$ cat src/rtl/sec_min_counter.sv
// Purpose: seconds/minutes BCD time base; divides clk to a 1 Hz tick, counts 00:00..59:59, pulses cout on wrap.
// Latency: digits, tick and cout update on the edge where the prescaler wraps; a minutes load takes effect on the first edge after set_req rises.
// Backpressure: none on the count path; the minutes load is a four-phase set_req/set_ack handshake.
//
// Parameters:
//   CLK_DIV  clk cycles per second (>= 2)
//   DIV_W    prescaler width, 2**DIV_W >= CLK_DIV
// Ports:
//   clk, reset (async, active-low)
//   en        run enable; low freezes prescaler and digits
//   clr       synchronous clear of prescaler and digits (highest priority)
//   set_req / set_ack, set_min_l / set_min_h   minutes load handshake
//   sec_l, sec_h, min_l, min_h                 BCD digit outputs
//   tick      one-cycle pulse per second advance
//   cout      one-cycle pulse on 59:59 -> 00:00
//   blink     colon blink
// Optional feature macro: COLON_BLINK_EN (blink = 1 during the first half of each
// second); when undefined, blink is tied to 1 and no comparator exists.

module sec_min_counter #(
   parameter int CLK_DIV = 50000000,
   parameter int DIV_W   = 26
) (
   input  logic       clk,
   input  logic       reset,
   input  logic       en,
   input  logic       clr,
   input  logic       set_req,
   input  logic [3:0] set_min_l,
   input  logic [3:0] set_min_h,
   output logic       set_ack,
   output logic [3:0] sec_l,
   output logic [3:0] sec_h,
   output logic [3:0] min_l,
   output logic [3:0] min_h,
   output logic       tick,
   output logic       cout,
   output logic       blink
);

   localparam logic [DIV_W-1:0] LAST = DIV_W'(CLK_DIV - 1);

   logic [DIV_W-1:0] cnt;
   logic [DIV_W-1:0] cnt_nxt;
   logic             load;
   logic             wrap;

   // A load is only accepted while the previous handshake has fully closed.
   assign load = set_req && !set_ack;
   assign wrap = en && !clr && !load && (cnt == LAST);

   always_comb begin
      cnt_nxt = cnt;
      if (clr || load) begin
         cnt_nxt = '0;
      end else if (en) begin
         cnt_nxt = (cnt == LAST) ? '0 : cnt + DIV_W'(1);
      end
   end

   always_ff @(posedge clk or negedge reset) begin
      if (!reset) begin
         cnt     <= '0;
         sec_l   <= 4'd0;
         sec_h   <= 4'd0;
         min_l   <= 4'd0;
         min_h   <= 4'd0;
         tick    <= 1'b0;
         cout    <= 1'b0;
         set_ack <= 1'b0;
      end else begin
         cnt  <= cnt_nxt;
         tick <= wrap;
         cout <= wrap && (min_h == 4'd5) && (min_l == 4'd9)
                      && (sec_h == 4'd5) && (sec_l == 4'd9);

         // Acknowledge is released as soon as the requester drops set_req,
         // independent of clear; it is never raised while clear is active.
         if (!set_req) begin
            set_ack <= 1'b0;
         end else if (load && !clr) begin
            set_ack <= 1'b1;
         end

         if (clr) begin
            sec_l <= 4'd0;
            sec_h <= 4'd0;
            min_l <= 4'd0;
            min_h <= 4'd0;
         end else if (load) begin
            // Out-of-range digits are replaced by 0, each digit on its own.
            min_l <= (set_min_l > 4'd9) ? 4'd0 : set_min_l;
            min_h <= (set_min_h > 4'd5) ? 4'd0 : set_min_h;
            sec_l <= 4'd0;
            sec_h <= 4'd0;
         end else if (wrap) begin
            if (sec_l != 4'd9) begin
               sec_l <= sec_l + 4'd1;
            end else begin
               sec_l <= 4'd0;
               if (sec_h != 4'd5) begin
                  sec_h <= sec_h + 4'd1;
               end else begin
                  sec_h <= 4'd0;
                  if (min_l != 4'd9) begin
                     min_l <= min_l + 4'd1;
                  end else begin
                     min_l <= 4'd0;
                     min_h <= (min_h == 4'd5) ? 4'd0 : min_h + 4'd1;
                  end
               end
            end
         end
      end
   end

`ifdef COLON_BLINK_EN
   localparam logic [DIV_W-1:0] HALF = DIV_W'(CLK_DIV / 2);

   // Tracks the prescaler value it will sit beside, so it holds when en=0
   // and returns to 1 whenever clear or load zero the prescaler.
   always_ff @(posedge clk or negedge reset) begin
      if (!reset) begin
         blink <= 1'b1;
      end else begin
         blink <= (cnt_nxt < HALF);
      end
   end
`else
   assign blink = 1'b1;
`endif

endmodule

$ cat config.mk
export PLATFORM = asap7
export DESIGN_NAME = sec_min_counter
export DESIGN_NICKNAME = d
export VERILOG_FILES = /design/src/rtl/sec_min_counter.sv
export SDC_FILE = /design/constraint.sdc
export NUM_CORES = 1
export LEC_CHECK = 0
export ABC_AREA = 1
export BUFFER_PORTS_ARGS = -buffer_cell BUFx4_ASAP7_75t_R
export CORE_MARGIN = 1
export CORE_UTILIZATION = 65
export CORNER = TC
export CTS_CLUSTER_SIZE = 14
export DETAILED_ROUTE_END_ITERATION = 6
export PLACE_DENSITY = 0.94
export SLEW_MARGIN = 20
export SYNTH_ARGS = -nofsm -noshare
export SYNTH_HDL_FRONTEND = slang
export SYNTH_SLANG_ARGS = --single-unit
$ cat constraint.sdc
# times in ps, capacitances in fF
create_clock -name clk -period 570 [get_ports clk]
set_input_delay 28.5 -clock clk [delete_from_list [all_inputs] [get_ports clk]]
set_output_delay 28.5 -clock clk [all_outputs]
set_load 3 [all_outputs]
# Word-level counts from Yosys, hierarchy flattened
# Index checks and enable logic that the tools add are counted.
classes:
  n_addsub: 5
  order_cmp: 2
  n_eq_ne: 12
  muxes: 29
  reduce_logical: 18
ops:
  columns: ["op", "n"]
  rows:
  - ["$mux W4", 24]
  - ["$mux W26", 3]
  - ["$add A26 B1 Y26 const B", 1]
  - ["$eq A26 B26 Y1 const B", 1]
  - ["$add A4 B1 Y4 const B", 4]
  - ["$logic_and A1 B1 Y1", 9]
  - ["$ne A3 B3 Y1 const B", 3]
  - ["$eq A4 B3 Y1 const B", 2]
  - ["$eq A4 B4 Y1 const B", 2]
  - ["$ne A4 B4 Y1 const B", 2]
  - ["$gt A4 B3 Y1 const B", 1]
  - ["$gt A4 B4 Y1 const B", 1]
  - ["$ne A4 B3 Y1 const B", 1]
  - ["$reduce_and A4 Y1", 1]
  - ["$logic_not A1 Y1", 3]
  - ["$reduce_and A3 Y1", 1]
  - ["$reduce_bool A3 Y1", 1]
  - ["$mux W1", 2]
  - ["$ne A2 B1 Y1 const B", 1]
  - ["$reduce_and A2 Y1", 1]
  - ["$reduce_bool A2 Y1", 1]
  - ["$logic_or A1 B1 Y1", 1]
word_totals:
  regBits: 45
  input_bits: 13
  output_inout_bits: 20
  elab_cells: 74

# Logic depth before layout (Yosys ltp)
# Gate-level depths: netlist of the first run.
logic_depth:
  ltp_word: 9
  depth_mapped: 10
  depth_no_buf: 10

# Worst setup path before layout of the first run
# OpenSTA, ideal clock, no wires.
synth_path:
  kind: "flip-flop to flip-flop"
  startpoint: "register sec_h[0]"
  endpoint: "register min_l[2]"
  t_arrival_ps: 251.0
  t_required_ps: 541.4
  setup_slack_ps: 290.4
  stages_incl_launch_ff: 9
  path_buffers: 1
  synth_period_minus_slack_ps: 279.6
  path_cell_list: "DFFASRHQNx1 > INVx1 > AND4x1 > AO21x1 > INVx1 > AOI21x1 > BUFx6f > NAND2x2 > OAI21x1"
synth_between:
  elab_chain_cells: 3
synth_rtl:
  columns: ["item", "line", "text"]
  rows:
  - ["start, declared", "33", "output logic [3:0] sec_h,"]
  - ["start signal, assigned", "102", "sec_h <= sec_h + 4'd1;"]
  - ["$ne A4 B3 Y1", "101", "if (sec_h != 4'd5) begin"]
  - ["$ne A3 B3 Y1 (no line)", null, null]
  - ["$reduce_and A3 Y1 (no line)", null, null]
  - ["end signal, assigned", "92", "min_l <= (set_min_l > 4'd9) ? 4'd0 : set_min_l;"]
  - ["end signal, assigned", "106", "min_l <= min_l + 4'd1;"]
  - ["end, declared", "34", "output logic [3:0] min_l,"]
# Every way passes these cells.
# A chain may end at the register's enable or synchronous reset.

# Worst setup path after layout of the first run
layout_path:
  startpoint: "register set_ack"
  endpoint: "register min_h[1]"
layout_between:
  elab_chain_cells: 7
layout_rtl:
  columns: ["item", "line", "text"]
  rows:
  - ["start, declared", "31", "output logic set_ack,"]
  - ["start signal, assigned", "70", "set_ack <= 1'b0;"]
  - ["start signal, assigned", "80", "set_ack <= 1'b0;"]
  - ["start signal, assigned", "82", "set_ack <= 1'b1;"]
  - ["$logic_not A1 Y1 (*)", "49", "assign load = set_req && !set_ack;"]
  - ["$logic_and A1 B1 Y1 (*)", "49", null]
  - ["$logic_not A1 Y1", "50", "assign wrap = en && !clr && !load && (cnt == LAST);"]
  - ["$logic_and A1 B1 Y1 (2 in series)", "50", null]
  - ["$reduce_bool A3 Y1 (no line)", null, null]
  - ["$reduce_and A4 Y1 (no line)", null, null]
  - ["end signal, assigned", "93", "min_h <= (set_min_h > 4'd5) ? 4'd0 : set_min_h;"]
  - ["end signal, assigned", "109", "min_h <= (min_h == 4'd5) ? 4'd0 : min_h + 4'd1;"]
  - ["end, declared", "35", "output logic [3:0] min_h,"]
# Every way passes the cells marked *; elsewhere a longest branch is shown, timed or not.

==> metrics.md, run 1 <==
| Metric | Value |
|---|---|
| Status | finished, final reports clean |
| CTS tree | built |
| Skew-Pair Late Insertion Delay | 56 ps |
| R2R depth | 8 |
| Critical path required time | 612 ps |
| RSZ-0062 raised after global routing | no |
| Clk sinks | 45 |
| Most frequent CP cell | NAND2x2 |
| Post-Syn Area per Cell | 0.132 um^2 |
| Int Pwr | 0.104 mW |
| Critical path startpoint category | register |
| WP depth | 8 |
| Slew headroom | 0.391 |
| Max cap viols | 0 |
| First-pass GRT wire length | 1360 um |
| CP Buf/Inv Count | 2 |
| Hold Crit Class | in2async |
| Worst reg2reg endpoint | min_h[1] |
| CP max stage delay | 88 ps |
| Setup ws final | 196 ps |
| Clock root buffer | BUFx2 |
| Die Width | 10.4 um |
| Fin. Hold Viols | 0 |
| Total core area | 67.8 um^2 |
| Largest net degree at the start of global routing | 46 |
| Worst reg2reg setup slack | 196 ps |
| CP Capture Type | register |
| Drt first pass iters | 2 |
| Crit path capture | min_h[1] |
| Layout cell share with drive strength beyond 1 | 0.244 |
| P_sw | 0.0745 mW |
| Vias | 3309 |
| Worst r2r src | set_ack |
| Wirelength per Cell | 1.68 um |
| Combinational share of power | 0.360 |
| Slowest CP cell | AOI21x1 |
| Total Neg Setup Slack | 0 ps |
| Critical path arrival | 416 ps |
| Power Dens Cells | 3350 nW/um^2 |
| Final nets | 442 |
| Reg clk slew, reported paths | 39 ps |
| Setup bufs post-CTS | 0 |
| RePlAce Congestion | 0.593 |
| Post-layout util | 0.786 |
| Number of global-route vias before repair | 3060 |
| H-tree depth | 2 |
| Setup Skew | 6.25 ps |
| # diodes | 0 |
| Final Total Pwr | 0.178 mW |
| Max clock buf depth | 2 |
| Crit. Startpoint | set_ack |
| Congestion Overflow GR | 0 |
| Dpl ws | 201 ps |
| DRT iter0 DRCs | 53 |
| Syn. warnings | 1 |
| Measured slew at the worst slew-check pin | 195 ps |
| Port bufs | 31 |
| Synthesized area | 46.2 um^2 |
| #FFs+latches synth | 45 |
| DRC viols | 0 |
| Endpoints failing setup | 0 |
| Clock power share | 0.265 |
| Crit path max fanout | 24 |
| Vias per cell | 6.75 |
| Detailed Place HPWL | 652 um |
| IR drop worst, VDD | 1.44 mV |
| Post-synth cell types | 33 |
| Leak | 37.8 nW |
| Final wirelength | 824 um |
| Ports | 33 |
| Initial Util | 0.682 |
| Critical path class | reg2reg |
| Fin crit share | 0.656 |
| Max Slew Vio Count | 0 |
| Register share of total power | 0.375 |
| Register area share after synthesis | 0.369 |
| Final ANT Viol Nets | 0 |
| Mapped Cells | 351 |
| Fmax | 2.67 GHz |
| TritonCTS buffer count | 5 |
| Sw frac | 0.418 |
| GR Util All Layers | 0.0947 |
| CP top delay family | compound AO/OA/AOI/OAI gates |
| Die height | 10.4 um |
| Die area | 109 um^2 |
| Num rows | 30 |
| Synth-to-Final Area Change | 15.4% |
| Tmin final | 374 ps |
| Crit path cell chain | NAND2x2 -> AND2x4 -> INVx2 -> AO21x1 -> INVx1 -> AOI21x1 -> NAND3x2 -> NAND2x2 |
## registers in the layout (all words and copies together), names as in the netlist
| signal | count |
|---|---|
| cnt | 26 |
| min_h | 4 |
| min_l | 4 |
| sec_h | 4 |
| sec_l | 4 |
| cout | 1 |
| set_ack | 1 |
| tick | 1 |
## Yosys cell counts
| cell | number | share of area |
|---|---|---|
| AND2x2 | 16 | 0.030 |
| AND2x4 | 1 | 0.0032 |
| AND3x1 | 24 | 0.045 |
| AND4x1 | 7 | 0.015 |
| AO21x1 | 16 | 0.030 |
| AO22x1 | 1 | 0.0028 |
| AO32x1 | 4 | 0.010 |
| AOI211x1 | 2 | 0.0076 |
| AOI21x1 | 13 | 0.033 |
| AOI22x1 | 1 | 0.0032 |
| BUFx2 | 5 | 0.0079 |
| BUFx3 | 1 | 0.0019 |
| BUFx6f | 1 | 0.0032 |
| DFFASRHQNx1 | 45 | 0.37 |
| INVx1 | 56 | 0.053 |
| INVx2 | 5 | 0.0063 |
| INVx3 | 1 | 0.0016 |
| NAND2x1 | 31 | 0.059 |
| NAND2x2 | 13 | 0.041 |
| NAND3x1 | 5 | 0.017 |
| NAND3x2 | 5 | 0.032 |
| NOR2x1 | 37 | 0.070 |
| NOR2x2 | 4 | 0.013 |
| NOR3x1 | 2 | 0.0069 |
| OA21x2 | 10 | 0.022 |
| OAI21x1 | 25 | 0.063 |
| OAI22x1 | 2 | 0.0063 |
| OR2x2 | 1 | 0.0019 |
| OR3x1 | 7 | 0.013 |
| OR4x1 | 1 | 0.0022 |
| TIEHIx1 | 1 | 0.00095 |
| XNOR2x2 | 3 | 0.010 |
| XOR2x2 | 5 | 0.017 |
## worst register-to-register path, delay by kind of cell (launching register included)
kind / cells / stage delay, ps
simple gates: 4 / 111
compound gates: 2 / 120
flops: 1 / 75
buf+inv: 2 / 55
## how the worst min path moves through the flow
stage,cells past startpoint,slack [ps],endpoint
6_report,2,0.4,min_h[3]
5_1_grt,2,0.3,min_h[3]
4_1_cts,2,0.9,min_h[3]
3_5_place_dp,1,53,min_h[3]
3_3_place_gp,1,53,min_h[3]
2_1_floorplan,0,7,cnt[0]
## what timing repair did
action	4_1_cts	5_1_grt
hold buffers	2	0
resized for setup	0	0
endpoints found under the hold margin	46	0
## layout make-up
type / count / area [um^2]
fillers: 327 / 14.5
flip-flops and latches: 45 / 17.1
well taps: 60 / 1.75
clock buffers: 7 / 0.612
multi-input cells: 236 / 25.7
tie cells: 46 / 2.01
repair buffers: 33 / 3.31
clock inverters: 1 / 0.0729
inverters: 62 / 2.81
## routing by layer
layer,wire (um),share of wire,GRT usage,vias to the layer above
M1,-,-,-,1234
M2,284,0.34,0.209,1810
M3,428,0.52,0.204,238
M4,88,0.11,0.0225,27
M5,23,0.028,0.0231,0
M6,0,0,0,0
M7,0,0,0,-
## placed cells by master, fill, tap and decap left out, types with 7 or more instances in the layout
master,n
AND2x2,16
AND3x1,24
AND4x1,7
AO21x1,16
AOI21x1,13
BUFx2,8
BUFx4,31
DFFASRHQNx1,45
INVx1,56
NAND2x1,31
NAND2x2,13
NOR2x1,37
OA21x2,10
OAI21x1,25
OR3x1,7
TIEHIx1,46
## logic make-up (layout without fill, tap and decap cells)
logic type	count (synthesis)	after routing	synth area share
AO/OA/AOI/OAI	74	74	0.178
XOR/XNOR	8	8	0.0278
flip-flops	45	45	0.369
other	1	46	0.000947
buffers and inverters	69	103	0.0738
AND/OR/NAND/NOR	154	154	0.350
## metrics by stage
stage / instances / instance area, um^2 / hold WS, ps
after CTS: 490 / 53.3 / 0.868
after global placement: 480 / 52.5 / 52.9
final: 490 / 53.3 / 0.364
after detailed placement: 480 / 52.5 / 53.1
after floorplan: 396 / 48.2 / 7.34
after global routing: 490 / 53.3 / 0.307
## power by group through the flow
stage	sequential [mW]	clock [mW]	combinational, mW
4_1_cts	0.0668	0.0472	0.0641
6_report	0.0669	0.0472	0.0643
5_1_grt	0.0672	0.0498	0.0667
3_3_place_gp	0.0688	0	0.0626
3_5_place_dp	0.0690	0	0.0638
2_1_floorplan	0.0682	0	0.0491
Note: power is estimated with default switching activity, not from simulation.
==> run 2, diff against run 1 <==
Settings changed: CORE_UTILIZATION 65 to 60, PLACE_DENSITY 0.94 to 0.88.
Clock period 570 ps to 385 ps, I/O delays scaled along.
==> run 2 against run 1 <==
Critical path depth increased by 1. Clock skew increased by 0.15 ps. Sequential power increased by 48%. Global-route usage decreased by 0.33 points. Utilization decreased by 7.6 points. Cell count increased by 1.4%. Total power increased by 46%. Combinational power increased by 49%. Sequential cell count unchanged.
==> metrics.md, run 2 (same netlist as run 1, synthesis figures left out) <==
| Metric | Value |
|---|---|
| Final wirelength | 798 um |
| Wirelength per Cell | 1.61 um |
| Reg with most FFs | cnt |
| Power Dens Cells | 4840 nW/um^2 |
| Leak | 38.1 nW |
| Largest net degree at the start of global routing | 46 |
| RSZ-0062 raised after global routing | no |
| CP Capture Type | register |
| Clk sinks | 45 |
| Clock root buffer | BUFx2 |
| Slew headroom | 0.377 |
| Skew-Pair Late Insertion Delay | 56 ps |
| Num rows | 32 |
| # diodes | 0 |
| Most common cell after layout, fill and taps aside | INVx1 |
| Ports | 33 |
| Max FFs per register | 26 |
| Tmin final | 340 ps |
| Dpl ws | 51.8 ps |
| Max cap viols | 0 |
| Detailed Place HPWL | 642 um |
| Initial Util | 0.611 |
| RePlAce Congestion | 0.537 |
| Critical path required time | 421 ps |
| Layout cell share with drive strength beyond 1 | 0.249 |
| Most frequent cells in the layout | INVx1 (56), TIEHIx1 (46), DFFASRHQNx1 (45) |
| Die Width | 10.8 um |
| Final ANT Viol Nets | 0 |
| Fmax | 2.94 GHz |
| Critical path class | reg2reg |
| Critical path arrival | 377 ps |
| Port bufs | 31 |
| TritonCTS buffer count | 5 |
| Drt first pass iters | 3 |
| Critical path startpoint category | register |
| Endpoints failing setup | 0 |
| Detail Route M4 WL | 75 um |
| Number of global-route vias before repair | 3021 |
| Post-CTS Resized | 0 |
| GR Util All Layers | 0.0914 |
| First-pass GRT wire length | 1360 um |
| DRT iter0 DRCs | 78 |
| CTS tree | built |
| Setup Skew | 6.41 ps |
| Vias per cell | 6.45 |
| Total core area | 75.6 um^2 |
| Crit path max fanout | 10 |
| Highest metal used | M5 |
| Max Slew Vio Count | 0 |
| IR drop worst, VDD | 1.76 mV |
| # fillers | 412 |
| Status | finished, final reports clean |
| Vias | 3205 |
| Measured slew at the worst slew-check pin | 199 ps |
| Hold WS | 4.76 ps |
| Hold Crit Class | in2reg |
| Setup ws final | 44.6 ps |
| Die area | 116 um^2 |
| Total Neg Setup Slack | 0 ps |
| Die height | 10.8 um |
| Fin. Hold Viols | 0 |
| Congestion Overflow GR | 0 |
| Synth-to-Final Area Change | 16.3% |
| Reg clk slew, reported paths | 39 ps |
| Fin crit share | 0.884 |
| Max clock buf depth | 2 |
| WL M2 | 277 um |
| Final nets | 447 |
| H-tree depth | 2 |
| M3 routed WL | 421 um |
| DRC viols | 0 |
run 2: cell types whose count changed in the layout (fill, tap and decap cells not counted), sizes merged:
cell,delta
BUF,+4
INV,-1
run 2: final timing paths:
check,cells past startpoint,end,slack (ps),start
min reg2reg,1,sec_h[3],60,sec_h[3]
max in group asynchronous,3,cnt[10],311,reset
min in group asynchronous,3,cnt[19],34,reset
max,9,min_h[1],45,cnt[17]
max reg2reg,9,min_h[1],45,cnt[17]
min,3,set_ack,5,set_req
run 2: timing repair:
item / 4_1_cts / 5_1_grt
hold endpoints to repair: 47 / 1
hold buffers: 4 / 1
setup buffers: 0 / 0
run 2: critical path, cell delays in order, from the launching register on:
cell and delay, ps:
DFFASRHQNx1 80, INVx2 23, NAND2x1 17, NOR2x1 15
NAND2x1 11, NOR2x1 17, NAND3x1 21, AOI21x1 95
NAND3x2 23, NAND2x2 15
run 2: per-layer routing:
layer  vias up  GRT usage
M1        1243          -
M5           0     0.0239
M3         165      0.190
M4          29     0.0233
M6           0          0
M2        1768      0.208
M7           -          0
run 2: power breakdown:
group / switching (mW) / leakage, nW / total (mW) / internal, mW
Clock: 0.0411 / 0.648 / 0.0654 / 0.0242
Combinational: 0.0563 / 31.0 / 0.0958 / 0.0395
Sequential: 0.00930 / 6.48 / 0.0991 / 0.0898
run 2: area by class of cell:
class	instances	area, um^2	area share
Tap cell	64	1.87	0.0347
Multi-Input combinational cell	236	25.7	0.478
Tie cell	46	2.01	0.0375
Inverter	62	2.81	0.0524
Sequential cell	45	17.1	0.318
Clock buffer	6	0.569	0.0106
Timing Repair Buffer	38	3.70	0.0689
run 2: metrics by stage:
stage          instances   util  instance area, um^2  power, mW
6_report             497  0.711                 53.7      0.260
5_1_grt              497  0.711                 53.7      0.269
4_1_cts              496  0.710                 53.6      0.261
3_5_place_dp         486  0.698                 52.8      0.197
3_3_place_gp         486  0.698                 52.8      0.196
2_1_floorplan        396      -                 48.2      0.174
==> run 3, diff against run 2 <==
Settings changed: CORE_UTILIZATION 60 to 38, PLACE_DENSITY 0.88 to 0.63.
==> run 3 against run 2 <==
Register-to-register slack worse by 7 ps. Largest power group unchanged. Global-route usage fell by 2.7 points. Total power is 3.6% higher. Critical endpoint is now min_l[0].
==> metrics.md, run 3 (same netlist as run 1, synthesis figures left out) <==
| Metric | Value |
|---|---|
| Status | finished, final reports clean |
| CTS tree | built |
| Critical path required time | 436 ps |
| Die Width | 13.0 um |
| H-tree depth | 2 |
| Port bufs | 31 |
| Clock root buffer | BUFx4 |
| Detailed Place HPWL | 643 um |
| # diodes | 0 |
| Slew headroom | 0.585 |
| Num rows | 40 |
| GR Util All Layers | 0.0644 |
| Final wirelength | 840 um |
| Wirelength per Cell | 1.63 um |
| WL M2 | 353 um |
| Power Dens Cells | 4960 nW/um^2 |
| Max clock buf depth | 2 |
| Most common cell after layout, fill and taps aside | INVx1 |
| Measured slew at the worst slew-check pin | 133 ps |
| Most frequent cells in the layout | INVx1 (56), TIEHIx1 (46), DFFASRHQNx1 (45) |
| Reg clk slew, reported paths | 25 ps |
| Worst reg2reg setup slack | 38 ps |
| TritonCTS buffer count | 5 |
| Post-CTS Resized | 0 |
| DRC viols | 0 |
| Ports | 33 |
| Vias per cell | 6.09 |
| Critical path class | reg2reg |
| Tmin final | 347 ps |
| Max FFs per register | 26 |
| Crit path max fanout | 24 |
| CP Capture Type | register |
| Critical path startpoint category | register |
| Layout cell share with drive strength beyond 1 | 0.253 |
| Total Neg Setup Slack | 0 ps |
| RSZ-0062 raised after global routing | no |
| DRT iter0 DRCs | 66 |
| Non-Filler Instances | 515 |
| Synth-to-Final Area Change | 17.6% |
| # fillers | 631 |
| Total core area | 118 um^2 |
| RePlAce Congestion | 0.553 |
| Initial Util | 0.390 |
| First-pass GRT wire length | 1410 um |
| Largest net degree at the start of global routing | 31 |
| Fin. Hold Viols | 0 |
| Congestion Overflow GR | 0 |
| Setup Skew | 3.52 ps |
| Placed Area | 53.2 um^2 |
| Fmax | 2.88 GHz |
| Number of global-route vias before repair | 2964 |
| Placed cells | 501 |
| Die height | 13.0 um |
| IR drop worst, VDD | 1.62 mV |
| Final ANT Viol Nets | 0 |
| Fin crit share | 0.901 |
| M3 routed WL | 414 um |
| Post-route cell area | 54.3 um^2 |
| Die area | 170 um^2 |
| Clk sinks | 45 |
| Max cap viols | 0 |
| Skew-Pair Late Insertion Delay | 57 ps |
| Leak | 38.2 nW |
| Final nets | 447 |
| Hold Crit Class | in2reg |
| Drt first pass iters | 2 |
| Vias | 3137 |
| Endpoints failing setup | 0 |
| Max Slew Vio Count | 0 |
| Reg with most FFs | cnt |
| Detail Route M4 WL | 56 um |
| Critical path arrival | 398 ps |
run 3: power by group:
group          internal, mW  total (mW)  switching [mW]  leakage, nW
logic                0.0393      0.0947          0.0554         30.9
registers            0.0902      0.0996         0.00946         6.48
clock network        0.0313      0.0752          0.0440        0.801
run 3: final cells by class:
type / instances / area [um^2] / area share
well taps: 80 / 2.33 / 0.0429
inverters: 62 / 2.81 / 0.0518
multi-input cells: 236 / 25.7 / 0.473
tie cells: 46 / 2.01 / 0.0370
repair buffers: 38 / 3.69 / 0.0679
flip-flops and latches: 45 / 17.1 / 0.314
clock buffers: 8 / 0.729 / 0.0134
run 3: final timing paths:
check,from,endpoint,depth (start not counted)
worst max-delay path,set_ack,min_l[0],9
worst min register to register,sec_l[1],sec_l[1],1
worst min-delay path,en,cnt[25],3
min in group asynchronous,reset,cnt[12],4
max in group asynchronous,reset,cnt[1],5
worst max register to register,set_ack,min_l[0],9
run 3: metal layers:
layer  up-vias  part of all wire  GRT usage
M1        1245                 -          -
M7           -                 0          0
M2        1750              0.42      0.159
M4          18             0.067     0.0153
M6           0                 0          0
M3         124              0.49      0.125
M5           0             0.019     0.0156
run 3: per-stage QoR:
stage	hold slack (ps)	util	power, mW	setup slack [ps]
final	2.92	0.459	0.270	38.0
after global routing	2.61	0.459	0.280	20.4
after CTS	2.20	0.459	0.271	40.2
after detailed placement	46.3	0.449	0.196	41.6
after global placement	46.4	0.449	0.196	46.3
after floorplan	-1.91	-	0.174	105
run 3: worst max-delay path, cell delays in order (launching register included):
cell and delay [ps]:
DFFASRHQNx1 73, NAND2x2 33, AND2x4 50, INVx2 40
AO21x1 36, INVx1 14, AOI21x1 10, BUFx3 43
NAND2x2 20, OAI21x1 12
run 3: timing repair:
action / in CTS / in global routing
setup buffers: 0 / 0
hold buffers: 6 / 0
endpoints found under the hold margin: 47 / 0
